## config.mk

```make
export PLATFORM = ihp-sg13g2
export DESIGN_NAME = div_32bit_ctrl_flat
export DESIGN_NICKNAME = d
export VERILOG_FILES = /design/src/rtl/div_32bit_ctrl_if.sv /design/src/rtl/div_32bit_ctrl.sv /design/src/flat_wrapper.sv
export SDC_FILE = /design/constraint.sdc
export NUM_CORES = 1
export LEC_CHECK = 0
export ABC_AREA = 1
export BUFFER_PORTS_ARGS = -buffer_cell sg13g2_buf_2
export CAP_MARGIN = 15
export CORE_ASPECT_RATIO = 1.2
export CORE_UTILIZATION = 60
export CTS_CLUSTER_SIZE = 8
export DETAILED_ROUTE_END_ITERATION = 10
export PLACE_DENSITY = 0.87
export SYNTH_ARGS = -nofsm -noshare
export SYNTH_HDL_FRONTEND = slang
export SYNTH_SLANG_ARGS = --single-unit
```

## constraint.sdc

```tcl
create_clock -name clk -period 4.6 [get_ports clk]
set_input_delay 0.46 -clock clk [delete_from_list [all_inputs] [get_ports clk]]
set_output_delay 0.46 -clock clk [all_outputs]
set_load 0.1 [all_outputs]
```

## src/rtl/div_32bit_ctrl_if.sv

```systemverilog
// Handshake and operand/result bundle between the MiniMIPS control unit and
// the multi-cycle divider. The control unit is the master side.
interface div_32bit_ctrl_if;
    logic        start;
    logic        is_signed;
    logic [31:0] dividend;
    logic [31:0] divisor;
    logic        busy;
    logic        done;
    logic [31:0] quotient;
    logic [31:0] remainder;
    logic        div_by_zero;

    modport master (
        output start, is_signed, dividend, divisor,
        input  busy, done, quotient, remainder, div_by_zero
    );

    modport slave (
        input  start, is_signed, dividend, divisor,
        output busy, done, quotient, remainder, div_by_zero
    );
endinterface

```

## src/rtl/div_32bit_ctrl.sv

```systemverilog
// Restoring shift-subtract 32-bit divider for div/divu. It produces one quotient
// bit per cycle, and every subtraction goes through the single sub_32bit instance.
module sub_32bit (
    input  logic [31:0] a_i,
    input  logic [31:0] b_i,
    input  logic        bin_i,
    output logic [31:0] diff_o,
    output logic        bout_o
);
    assign {bout_o, diff_o} = {1'b0, a_i} - {1'b0, b_i} - {32'd0, bin_i};
endmodule

module div_32bit_ctrl (
    input  logic              clk,
    input  logic              reset,
    div_32bit_ctrl_if.slave   bus
);
    typedef enum logic [2:0] {
        S_IDLE, S_RUN, S_FIX_Q, S_FIX_R, S_ZERO, S_DONE
    } state_t;

    state_t      state_q;
    logic [31:0] r_q, q_q, d_q;
    logic [4:0]  cnt_q;
    logic        d_bin_q, neg_q_q, neg_r_q;
    logic        busy_q, done_q, dbz_q;
    logic [31:0] quotient_q, remainder_q;

    logic [31:0] sub_a, sub_b, sub_diff;
    logic        sub_bin, sub_bout;
    logic [31:0] shift_val, r_step_d, q_step_d;
    logic        step_ge, neg_a, neg_d;

    sub_32bit u_sub (
        .a_i    (sub_a),
        .b_i    (sub_b),
        .bin_i  (sub_bin),
        .diff_o (sub_diff),
        .bout_o (sub_bout)
    );

    // A negative divisor is stored as ~divisor with a borrow-in of 1, so that
    // x - |divisor| = x - ~divisor - 1 needs no separate negation.
    // In IDLE/DONE the subtractor is free, so it forms 0 - dividend for the
    // capture.
    always_comb begin
        // NOTE: every always_comb output gets a default first so no latch is inferred.
        sub_a   = '0;
        sub_b   = bus.dividend;
        sub_bin = 1'b0;
        unique case (state_q)
            S_RUN: begin
                sub_a   = shift_val;
                sub_b   = d_q;
                sub_bin = d_bin_q;
            end
            S_FIX_Q: sub_b = q_q;
            S_FIX_R: sub_b = r_q;
            default: ;
        endcase
    end

    assign shift_val = {r_q[30:0], q_q[31]};
    assign step_ge   = r_q[31] | ~sub_bout;
    assign r_step_d  = step_ge ? sub_diff : shift_val;
    assign q_step_d  = {q_q[30:0], step_ge};
    assign neg_a     = bus.is_signed & bus.dividend[31];
    assign neg_d     = bus.is_signed & bus.divisor[31];

    // NOTE: sequential state uses non-blocking assignments only. Reset clears all
    // of it, including the datapath registers.
    always_ff @(posedge clk or posedge reset) begin
        if (reset) begin
            state_q     <= S_IDLE;
            r_q         <= '0;
            q_q         <= '0;
            d_q         <= '0;
            cnt_q       <= '0;
            d_bin_q     <= 1'b0;
            neg_q_q     <= 1'b0;
            neg_r_q     <= 1'b0;
            busy_q      <= 1'b0;
            done_q      <= 1'b0;
            dbz_q       <= 1'b0;
            quotient_q  <= '0;
            remainder_q <= '0;
        end else begin
            unique case (state_q)
                S_IDLE, S_DONE: begin
                    done_q  <= 1'b0;
                    state_q <= S_IDLE;
                    if (bus.start) begin
                        r_q     <= '0;
                        cnt_q   <= '0;
                        neg_q_q <= neg_a ^ neg_d;
                        neg_r_q <= neg_a;
                        d_q     <= neg_d ? ~bus.divisor : bus.divisor;
                        d_bin_q <= neg_d;
                        if (bus.divisor == 32'd0) begin
                            q_q     <= bus.dividend;
                            state_q <= S_ZERO;
                        end else begin
                            q_q     <= neg_a ? sub_diff : bus.dividend;
                            busy_q  <= 1'b1;
                            state_q <= S_RUN;
                        end
                    end
                end
                S_RUN: begin
                    r_q   <= r_step_d;
                    q_q   <= q_step_d;
                    cnt_q <= cnt_q + 5'd1;
                    if (cnt_q == 5'd31) state_q <= S_FIX_Q;
                end
                S_FIX_Q: begin
                    if (neg_q_q) q_q <= sub_diff;
                    state_q <= S_FIX_R;
                end
                S_FIX_R: begin
                    quotient_q  <= q_q;
                    remainder_q <= neg_r_q ? sub_diff : r_q;
                    dbz_q       <= 1'b0;
                    done_q      <= 1'b1;
                    busy_q      <= 1'b0;
                    state_q     <= S_DONE;
                end
                S_ZERO: begin
                    quotient_q  <= 32'hFFFF_FFFF;
                    remainder_q <= q_q;
                    dbz_q       <= 1'b1;
                    done_q      <= 1'b1;
                    state_q     <= S_DONE;
                end
                default: state_q <= S_IDLE;
            endcase
        end
    end

    assign bus.busy        = busy_q;
    assign bus.done        = done_q;
    assign bus.quotient    = quotient_q;
    assign bus.remainder   = remainder_q;
    assign bus.div_by_zero = dbz_q;
endmodule

```

## src/flat_wrapper.sv

```systemverilog
// flat-port wrapper written by rule: the top's interface ports become plain ports
module div_32bit_ctrl_flat 
  (clk, reset, bus_start, bus_is_signed, bus_dividend, bus_divisor, bus_busy, bus_done, bus_quotient, bus_remainder, bus_div_by_zero);
  div_32bit_ctrl_if bus_i ();
  input  logic clk;
  input  logic reset;
  input wire logic [$bits(bus_i.start)-1:0] bus_start;
  input wire logic [$bits(bus_i.is_signed)-1:0] bus_is_signed;
  input wire logic [$bits(bus_i.dividend)-1:0] bus_dividend;
  input wire logic [$bits(bus_i.divisor)-1:0] bus_divisor;
  output wire logic [$bits(bus_i.busy)-1:0] bus_busy;
  output wire logic [$bits(bus_i.done)-1:0] bus_done;
  output wire logic [$bits(bus_i.quotient)-1:0] bus_quotient;
  output wire logic [$bits(bus_i.remainder)-1:0] bus_remainder;
  output wire logic [$bits(bus_i.div_by_zero)-1:0] bus_div_by_zero;
  assign bus_i.start = bus_start;
  assign bus_i.is_signed = bus_is_signed;
  assign bus_i.dividend = bus_dividend;
  assign bus_i.divisor = bus_divisor;
  assign bus_busy = bus_i.busy;
  assign bus_done = bus_i.done;
  assign bus_quotient = bus_i.quotient;
  assign bus_remainder = bus_i.remainder;
  assign bus_div_by_zero = bus_i.div_by_zero;
  div_32bit_ctrl u_core (.clk(clk), .reset(reset), .bus(bus_i));
endmodule
```

## ihp-sg13g2_excerpts/config.mk

```make
# Excerpt of ihp-sg13g2/config.mk
# The design's config.mk overrides what is set with ?=.
export DONT_USE_CELLS += \
sg13g2_lgcp_1 \
sg13g2_sighold \
sg13g2_slgcp_1 \
sg13g2_dfrbp_2
export CORE_MARGIN ?= 17.5
export PLACE_DENSITY ?= 0.65
export MIN_ROUTING_LAYER    ?= Metal2
export MAX_ROUTING_LAYER    ?= Metal5
```

## ihp-sg13g2_excerpts/tech.lef

```lef
# Excerpt of ihp-sg13g2/lef/sg13g2_tech.lef
LAYER Metal1
  TYPE ROUTING ;
  DIRECTION HORIZONTAL ;
  PITCH 0.42 ;
  WIDTH 0.16 ;
END Metal1
LAYER Metal2
  TYPE ROUTING ;
  DIRECTION VERTICAL ;
  PITCH 0.48 ;
  WIDTH 0.20 ;
END Metal2
LAYER Metal3
  TYPE ROUTING ;
  DIRECTION HORIZONTAL ;
  PITCH 0.42 ;
  WIDTH 0.20 ;
END Metal3
LAYER Metal4
  TYPE ROUTING ;
  DIRECTION VERTICAL ;
  PITCH 0.48 ;
  WIDTH 0.20 ;
END Metal4
LAYER Metal5
  TYPE ROUTING ;
  DIRECTION HORIZONTAL ;
  PITCH 0.42 ;
  WIDTH 0.20 ;
END Metal5
# Excerpt of ihp-sg13g2/lef/sg13g2_stdcell.lef
SITE CoreSite
  CLASS CORE ;
  SIZE 0.48 BY 3.78 ;
END CoreSite
```

## ihp-sg13g2_excerpts/setRC.tcl

```tcl
# Excerpt of ihp-sg13g2/setRC.tcl
# kohm/um and pF/um, for estimates until the routed wires are extracted.
set_layer_rc -layer Metal2 -resistance 2.53519E-03 -capacitance 1.69121E-04
set_layer_rc -layer Metal3 -resistance 1.54329E-03 -capacitance 1.82832E-04
set_layer_rc -layer Metal4 -resistance 6.31424E-04 -capacitance 1.66454E-04
set_layer_rc -layer Metal5 -resistance 6.84051E-04 -capacitance 8.57431E-05
set_wire_rc -signal -resistance 2.07259E-03 -capacitance 1.73072E-04
set_wire_rc -clock -resistance 2.48603E-03 -capacitance 1.44812E-04
```

## ihp-sg13g2_excerpts/cells.lib

```liberty
/* Excerpt of the cell library that the flow read, with its values unchanged. It holds, for a
   selection of cell families, the type with the most total area after synthesis. Some cells of the
   worst setup path after layout are included. Some of that path's arcs have their delay table, with
   only the index points near the path's slews and loads. Of an arc's conditions, only those that
   set its delay on the path are kept. The other tables are samples, cut to their first index
   points. Everything else is left out. */
/* ihp-sg13g2/lib/sg13g2_stdcell_typ_1p20V_25C.lib */
library (sg13g2_stdcell_typ_1p20V_25C) {
  delay_model : table_lookup;
  capacitive_load_unit (1,pf);
  leakage_power_unit : "1pW";
  time_unit : "1ns";
  voltage_unit : "1V";
  nom_temperature : 25;
  nom_voltage : 1.2;
  operating_conditions (sg13g2_stdcell_typ_1p20V_25C) {
    process : 1;
    temperature : 25;
    voltage : 1.2;
  }
  lu_table_template (TIMING_DELAY_7x7ds1) {
    variable_1 : input_net_transition;
    variable_2 : total_output_net_capacitance;
  }
  power_lut_template (passive_POWER_7x1ds1) {
    variable_1 : input_transition_time;
  }
  cell (sg13g2_a22oi_1) {
    area : 10.8486;
    cell_leakage_power : 138.865;
    pin (Y) {
      direction : "output";
      function : "!((A1*A2)+(B1*B2))";
      timing () {
        related_pin : "B2";
        timing_sense : negative_unate;
        timing_type : combinational;
        when : "(A1 * !A2)";
        cell_fall (TIMING_DELAY_7x7ds1) {
          index_1 ("0.0966, 0.174");
          index_2 ("0.001, 0.0234");
          values ( \
            "0.0598503, 0.170419", \
            "0.0741788, 0.206527" \
          );
        }
      }
    }
    pin (A1) {
      direction : "input";
      capacitance : 0.00310361;
    }
    pin (A2) {
      direction : "input";
      capacitance : 0.00309569;
    }
    pin (B1) {
      direction : "input";
      capacitance : 0.00303787;
    }
    pin (B2) {
      direction : "input";
      capacitance : 0.00301539;
    }
  }
  cell (sg13g2_buf_1) {
    area : 7.2576;
    pin (X) {
      direction : "output";
      function : "A";
      timing () {
        related_pin : "A";
        timing_sense : positive_unate;
        timing_type : combinational;
        cell_rise (TIMING_DELAY_7x7ds1) {
          index_1 ("0.0186, 0.0966, 0.174, 0.3294, 0.6408");
          index_2 ("0.001, 0.0234, 0.039, 0.0648");
          values ( \
            "0.0497009, 0.115315, 0.158891, 0.230819", \
            "0.0829743, 0.149228, 0.192875, 0.26469", \
            "0.103788, 0.170779, 0.214343, 0.286279", \
            "0.132908, 0.202704, 0.246186, 0.317797", \
            "0.172056, 0.249008, 0.292117, 0.363637" \
          );
        }
      }
    }
    pin (A) {
      direction : "input";
      capacitance : 0.00226339;
    }
  }
  cell (sg13g2_dfrbpq_1) {
    area : 48.9888;
    cell_leakage_power : 510.516;
    pin (Q) {
      direction : "output";
      function : "IQ";
      timing () {
        related_pin : "CLK";
        timing_sense : non_unate;
        timing_type : rising_edge;
        cell_rise (TIMING_DELAY_7x7ds1) {
          index_1 ("0.0186, 0.0966, 0.174");
          index_2 ("0.0234, 0.039, 0.0648");
          values ( \
            "0.221556, 0.264872, 0.336742", \
            "0.259702, 0.303134, 0.374646", \
            "0.28525, 0.328671, 0.400172" \
          );
        }
      }
    }
    pin (CLK) {
      direction : "input";
      capacitance : 0.00276968;
      internal_power () {
        rise_power (passive_POWER_7x1ds1) {
          index_1 ("0.0186, 0.0966, 0.174");
          values ( \
            "0.0110468, 0.0106605, 0.0106869" \
          );
        }
      }
    }
    pin (D) {
      direction : "input";
      capacitance : 0.00141962;
    }
    pin (RESET_B) {
      direction : "input";
      capacitance : 0.00508666;
    }
    ff (IQ,IQN) {
      clear : "RESET_B'";
      clocked_on : "CLK";
      next_state : "D";
    }
  }
  cell (sg13g2_inv_2) {
    area : 7.2576;
    pin (Y) {
      direction : "output";
      function : "!(A)";
      timing () {
        related_pin : "A";
        timing_sense : negative_unate;
        timing_type : combinational;
        cell_rise (TIMING_DELAY_7x7ds1) {
          index_1 ("0.174, 0.3294, 0.6408, 1.263");
          index_2 ("0.001, 0.0468, 0.078");
          values ( \
            "0.0413265, 0.160105, 0.210484", \
            "0.0504743, 0.212087, 0.275556", \
            "0.0607632, 0.287058, 0.372857", \
            "0.0707555, 0.383972, 0.507" \
          );
        }
      }
    }
    pin (A) {
      direction : "input";
      capacitance : 0.00567488;
    }
  }
  cell (sg13g2_nand2_1) {
    area : 7.2576;
    cell_leakage_power : 81.2456;
    pin (Y) {
      direction : "output";
      function : "!(A*B)";
    }
    pin (A) {
      direction : "input";
      capacitance : 0.00288593;
    }
    pin (B) {
      direction : "input";
      capacitance : 0.00297812;
    }
  }
  cell (sg13g2_nand3_1) {
    area : 9.072;
    pin (Y) {
      direction : "output";
      function : "!(A*B*C)";
      timing () {
        related_pin : "C";
        timing_sense : negative_unate;
        timing_type : combinational;
        cell_fall (TIMING_DELAY_7x7ds1) {
          index_1 ("0.0966, 0.174, 0.3294");
          index_2 ("0.039, 0.0648");
          values ( \
            "0.317191, 0.471129", \
            "0.344842, 0.499122", \
            "0.395541, 0.55316" \
          );
        }
      }
    }
    pin (A) {
      direction : "input";
      capacitance : 0.00287977;
    }
    pin (B) {
      direction : "input";
      capacitance : 0.00300949;
    }
    pin (C) {
      direction : "input";
      capacitance : 0.00297917;
    }
  }
  cell (sg13g2_o21ai_1) {
    area : 9.072;
    cell_leakage_power : 126.64;
    pin (Y) {
      direction : "output";
      function : "!((A1+A2)*B1)";
    }
    pin (A1) {
      direction : "input";
      capacitance : 0.00337155;
    }
    pin (A2) {
      direction : "input";
      capacitance : 0.0033406;
    }
    pin (B1) {
      direction : "input";
      capacitance : 0.00320963;
    }
  }
  cell (sg13g2_or2_1) {
    area : 9.072;
    pin (X) {
      direction : "output";
      function : "(A+B)";
      timing () {
        related_pin : "B";
        timing_sense : positive_unate;
        timing_type : combinational;
        cell_fall (TIMING_DELAY_7x7ds1) {
          index_1 ("0.0186, 0.0966, 0.174");
          index_2 ("0.001, 0.0234, 0.039");
          values ( \
            "0.0860163, 0.150795, 0.186651", \
            "0.117977, 0.183621, 0.219802", \
            "0.140645, 0.207804, 0.244218" \
          );
        }
      }
    }
    pin (A) {
      direction : "input";
      capacitance : 0.00246875;
    }
    pin (B) {
      direction : "input";
      capacitance : 0.00229712;
    }
  }
  cell (sg13g2_xor2_1) {
    area : 14.5152;
    pin (X) {
      direction : "output";
      function : "(A^B)";
      timing () {
        related_pin : "B";
        timing_sense : positive_unate;
        timing_type : combinational;
        when : "!A";
        cell_fall (TIMING_DELAY_7x7ds1) {
          index_1 ("0.0186, 0.0966, 0.174");
          index_2 ("0.001, 0.0234, 0.039");
          values ( \
            "0.0809645, 0.141876, 0.177067", \
            "0.112178, 0.174534, 0.210026", \
            "0.133433, 0.197358, 0.233275" \
          );
        }
      }
    }
    pin (A) {
      direction : "input";
      capacitance : 0.00574527;
    }
    pin (B) {
      direction : "input";
      capacitance : 0.00513561;
    }
  }
}
```

* The excerpt's cells in the synthesized netlist
Cells by type:
- dfrbpq_1 | number 174, area 8524.1 um2
- nand2_1 | number 320, area 2322.4 um2
- a22oi_1 | number 131, area 1421.2 um2
- o21ai_1 | number 111, area 1007.0 um2
- xor2_1 | number 58, area 841.9 um2
- buf_1 | number 59, area 428.2 um2
- nand3_1 | number 38, area 344.7 um2
- or2_1 | number 8, area 72.6 um2
- inv_2 | number 2, area 14.5 um2
- other types (23) | number 619, area 5913.1 um2
- all cells | number 1520, area 20889.7 um2

* Slew, load and delay along the final worst setup path
Loads are pin plus wire capacitance. Wire resistance can move a delay away from a plain table lookup.
Start of the path: path type reg-to-reg, launch clock arrival 0.3729 ns
Arc by arc:
- dfrbpq_1 | arc CLK->Q, transitions rise->rise, input wire delay 0.0000 ns, slew at the input 0.0270 ns, load 0.0393 pF, cell delay 0.2694 ns
- nand3_1 | arc C->Y, transitions rise->fall, input wire delay 0.0009 ns, slew at the input 0.1644 ns, load 0.0437 pF, cell delay 0.3688 ns
- inv_2 | arc A->Y, transitions fall->rise, input wire delay 0.0008 ns, slew at the input 0.3726 ns, load 0.0340 pF, cell delay 0.1746 ns
- buf_1 | arc A->X, transitions rise->rise, input wire delay 0.0004 ns, slew at the input 0.1534 ns, load 0.0366 pF, cell delay 0.2012 ns
- buf_1 | arc A->X, transitions rise->rise, input wire delay 0.0010 ns, slew at the input 0.1549 ns, load 0.0386 pF, cell delay 0.2073 ns
- buf_1 | arc A->X, transitions rise->rise, input wire delay 0.0009 ns, slew at the input 0.1627 ns, load 0.0410 pF, cell delay 0.2160 ns
- buf_1 | arc A->X, transitions rise->rise, input wire delay 0.0013 ns, slew at the input 0.1725 ns, load 0.0345 pF, cell delay 0.2012 ns
- a22oi_1 | arc B2->Y, transitions rise->fall, input wire delay 0.0003 ns, slew at the input 0.1468 ns, load 0.0035 pF, cell delay 0.0832 ns
- and3_1 | arc A->X, transitions fall->fall, input wire delay 0.0000 ns, slew at the input 0.0712 ns, load 0.0114 pF, cell delay 0.1106 ns
- xor2_1 | arc B->X, transitions fall->fall, input wire delay 0.0002 ns, slew at the input 0.0466 ns, load 0.0068 pF, cell delay 0.1080 ns
- or2_1 | arc B->X, transitions fall->fall, input wire delay 0.0000 ns, slew at the input 0.0693 ns, load 0.0075 pF, cell delay 0.1257 ns
- nand2_1 | arc A->Y, transitions fall->rise, input wire delay 0.0000 ns, slew at the input 0.0402 ns, load 0.0143 pF, cell delay 0.0700 ns
- [... 3 more ...]
- nand2_2 | arc A->Y, transitions fall->rise, input wire delay 0.0001 ns, slew at the input 0.0694 ns, load 0.0097 pF, cell delay 0.0480 ns
- nand2_2 | arc A->Y, transitions rise->fall, input wire delay 0.0001 ns, slew at the input 0.0380 ns, load 0.0132 pF, cell delay 0.0612 ns
- nand3_1 | arc A->Y, transitions fall->rise, input wire delay 0.0001 ns, slew at the input 0.0567 ns, load 0.0034 pF, cell delay 0.0451 ns
- nand2_1 | arc A->Y, transitions rise->fall, input wire delay 0.0000 ns, slew at the input 0.0365 ns, load 0.0062 pF, cell delay 0.0581 ns
- nand2_2 | arc A->Y, transitions fall->rise, input wire delay 0.0001 ns, slew at the input 0.0494 ns, load 0.0087 pF, cell delay 0.0404 ns
- nand2_2 | arc A->Y, transitions rise->fall, input wire delay 0.0001 ns, slew at the input 0.0415 ns, load 0.0296 pF, cell delay 0.1004 ns
- nand2_2 | arc A->Y, transitions fall->rise, input wire delay 0.0003 ns, slew at the input 0.1004 ns, load 0.0289 pF, cell delay 0.0950 ns
- buf_1 | arc A->X, transitions rise->rise, input wire delay 0.0002 ns, slew at the input 0.0870 ns, load 0.0503 pF, cell delay 0.2192 ns
- buf_1 | arc A->X, transitions rise->rise, input wire delay 0.0017 ns, slew at the input 0.2095 ns, load 0.0604 pF, cell delay 0.2805 ns
- nand2_2 | arc A->Y, transitions rise->fall, input wire delay 0.0014 ns, slew at the input 0.2504 ns, load 0.0068 pF, cell delay 0.0891 ns
- nand2_2 | arc A->Y, transitions fall->rise, input wire delay 0.0000 ns, slew at the input 0.0667 ns, load 0.0038 pF, cell delay 0.0369 ns
- nand2_1 | arc A->Y, transitions rise->fall, input wire delay 0.0000 ns, slew at the input 0.0325 ns, load 0.0031 pF, cell delay 0.0433 ns
End of the path: arrival time 3.9598 ns, data required time 4.8571 ns, slack 0.8973 ns

==> flow_summary.ini <==
[run_status]
status = complete, but fails checks
violations = max-fanout violations

[place]
io_buffer_count = 134
dp_hpwl_mm = 38.9
dpl_worst_slack_ns = 1.08
gp_congestion = 0.498

[grt]
antenna_found_initial = 0
grt_pass1_vias = 11300
grt_overflow = 0
grt_first_pass_wirelength_mm = 77.4
grt_usage = 0.134
grt_max_degree = 17

[worst_hold_path]
hp-class = flip-flop to flip-flop
hold_path_end = u_core.bus.quotient[20]
hp-start = u_core.bus.quotient[20]
min_path_cells = 2

[logic_synthesis]
yosys.area.top_type_share = 0.408
ys_seq_area_frac = 0.408
synth_top_area_cell = dfrbpq_1
netlist_area_sq_mm = 0.0209
post-synth-top-count-cell = nand2_1
syn_avg_cell_area_sq_um = 13.7
ys.flop_type = dfrbpq_1
synth-compound-area-share = 0.173
yosys-mux-area-fraction = 0
synth.area.top_cells = dfrbpq_1 (41%), nand2_1 (11%), a22oi_1 (6.8%), o21ai_1 (4.8%), nand2_2 (4.7%)
synthTopCellsByCount = nand2_1 (320), dfrbpq_1 (174), inv_1 (133), a22oi_1 (131), o21ai_1 (111)
synth_comb_area_leader = simple AND/OR/NAND/NOR gates
yosys.area_share.xor_xnor = 0.0618
yosys_warnings = 1
syn_nets = 1588
synth-simple-area-share = 0.277
synth_cells = 1520
synthDistinctLibCells = 32
yosys_register_bits = 174

[sta]
fin_crit_ns = 3.70
finalMaxSlewViolations = 0
drv_fanout = 1
setup_violations = 0
hold_viol_final = 0
hold-worst-slack_ns = 0.291
skew_ns = 0.0107
rsz0062_at_grt = false
relSlewSlack = 0.820
worst_slack_ns = 0.897
finalCritPeriodShare = 0.805
timing.fmax_ghz = 0.270
tightest_slew_ns = 0.452
tns_ns = 0

[clocking]
cts_buffers = 49
clk_pin_slew_ns = 0.03
clock_sinks = 174
ctsHtreeMaxLevel = 5
clk_latency_ns = 0.38
max-clock-path-buffers = 3
cts_tree = built
post_cts_resized = 0
postCtsSetupRepairBufs = 0
hold_buffers = 0
cts_root_buffer = buf_8

[worst_setup_path]
crit_path_frequent_cell = nand2_2
crit_type = flip-flop to flip-flop
cp_top_family = buffers and inverters
cp.required_ns = 4.86
r2r-start = u_core.state_q[1]
critPathLaunch = u_core.state_q[1]
slowest_delay_ns = 0.37
cp_slowest_cell = nand3_1
critical_path_arrival_ns = 3.96
cp.depth = 26
crit_buf_inv = 7
critPathLaunchType = flip-flop
r2r_end = u_core.r_q[15]
ff2ff_path_depth = 26
cp-end-kind = flip-flop
path_max_fanout = 8
rrSetupSlack_ns = 0.90

[layout]
finalNetCount = 1827
final_layout_size_suffix_gt1_frac = 0.161
n_fill_cell = 1630
antennaDiodeCount = 0
syn_to_final_growth_pct = 13.8

[floorplanning]
num_tap_cells = 0
die_h_um = 239
rows = 53
initial_core_util = 0.614
die_area_sq_mm = 0.0492
core_sq_mm = 0.0340
io_pins = 135
die_w_um = 205

[route]
postRouteAntennaNets = 0
drc = 0
drt_iter0_drc = 955
via_count = 11800
wirelength_mm = 49.6
avgViaCountPerCell = 6.67
drtPass1Iterations = 5
wl_metal2_mm = 24.3
avgRoutedWirePerCell_um = 28.0
metal3_wirelength_mm = 19.9
routed-wl-metal4_mm = 5.41

[job]
cap_violations = 0
==> worst max-delay path by stage <==
stage	end	slack, ns
floorplan	u_core.bus.busy	0.98
global placement	u_core.r_q[15]	1.23
detailed placement	u_core.r_q[22]	1.08
CTS	u_core.r_q[15]	1.01
global route	u_core.r_q[16]	0.61
finish	u_core.r_q[15]	0.90
==> area by class of cell <==
| class | count | area, sq um | share of cell area |
|---|---|---|---|
| Sequential cell | 174 | 8520 | 0.358 |
| Clock buffer | 49 | 1500 | 0.0633 |
| Multi-Input combinational cell | 1124 | 10700 | 0.450 |
| Timing Repair Buffer | 273 | 2220 | 0.0936 |
| Inverter | 137 | 760 | 0.0320 |
| Clock inverter | 14 | 76.2 | 0.00320 |
==> routing by layer <==
| metal | track usage | vias to the layer above | share of wire |
|---|---|---|---|
| Metal1 | - | 5676 | - |
| Metal2 | 0.351 | 5378 | 0.49 |
| Metal3 | 0.191 | 745 | 0.40 |
| Metal4 | 0.0135 | 7 | 0.11 |
| Metal5 | 0 | - | 0.00070 |
==> state kept, by name, indices dropped and copies added (netlist names), 3 cells and up <==
| signal | count |
|---|---|
| u_core.q_q | 32 |
| u_core.state_q | 3 |
| u_core.r_q | 32 |
| u_core.cnt_q | 5 |
| u_core.bus.remainder | 32 |
| u_core.bus.quotient | 32 |
| u_core.d_q | 32 |
==> worst register-to-register path: cells and delay by family (launching register included) <==
family	cells	stage delay (ns)
XOR/XNOR	1	0.11
flip-flops	1	0.27
AND/OR/NAND/NOR	16	1.48
buffers and inverters	7	1.51
AO/OA/AOI/OAI	2	0.24
==> through the flow <==
step / cell area (sq um) / util / std cells
finish: 23800 / 0.698 / 1771
global route: 23800 / 0.698 / 1771
detailed placement: 22200 / 0.652 / 1708
CTS: 23800 / 0.698 / 1771
global placement: 22200 / 0.652 / 1708
floorplan: 20900 / - / 1520
==> kinds of logic (layout without fill, tap and decap cells) <==
kind of cell	after synthesis	after routing
AND/OR/NAND/NOR	696	696
AO/OA/AOI/OAI	339	339
buffers and inverters	222	473
flip-flops	174	174
XOR/XNOR	89	89
==> layout by cell type, fill, tap and decap left out <==
cell / n
buf_8: 33
o21ai_1: 111
inv_2: 2
and2_1: 19
nand2_2: 91
nor4_1: 9
a21o_1: 33
nor3_1: 4
buf_2: 134
dfrbpq_1: 174
xnor2_1: 31
a221oi_1: 32
buf_1: 139
inv_4: 2
or2_1: 8
nor2_1: 105
nand3b_1: 1
a21oi_1: 30
inv_1: 147
nand2_1: 320
nand3_1: 38
nand4_1: 4
a22oi_1: 131
nor2_2: 4
and3_1: 8
nand2b_1: 51
nor2b_2: 2
xor2_1: 58
a21oi_2: 2
buf_16: 16
nor2b_1: 32
Power is left out: the tool's default activity adds up to more than one toggle a clock period on the data nets, which glitch-free logic cannot reach.
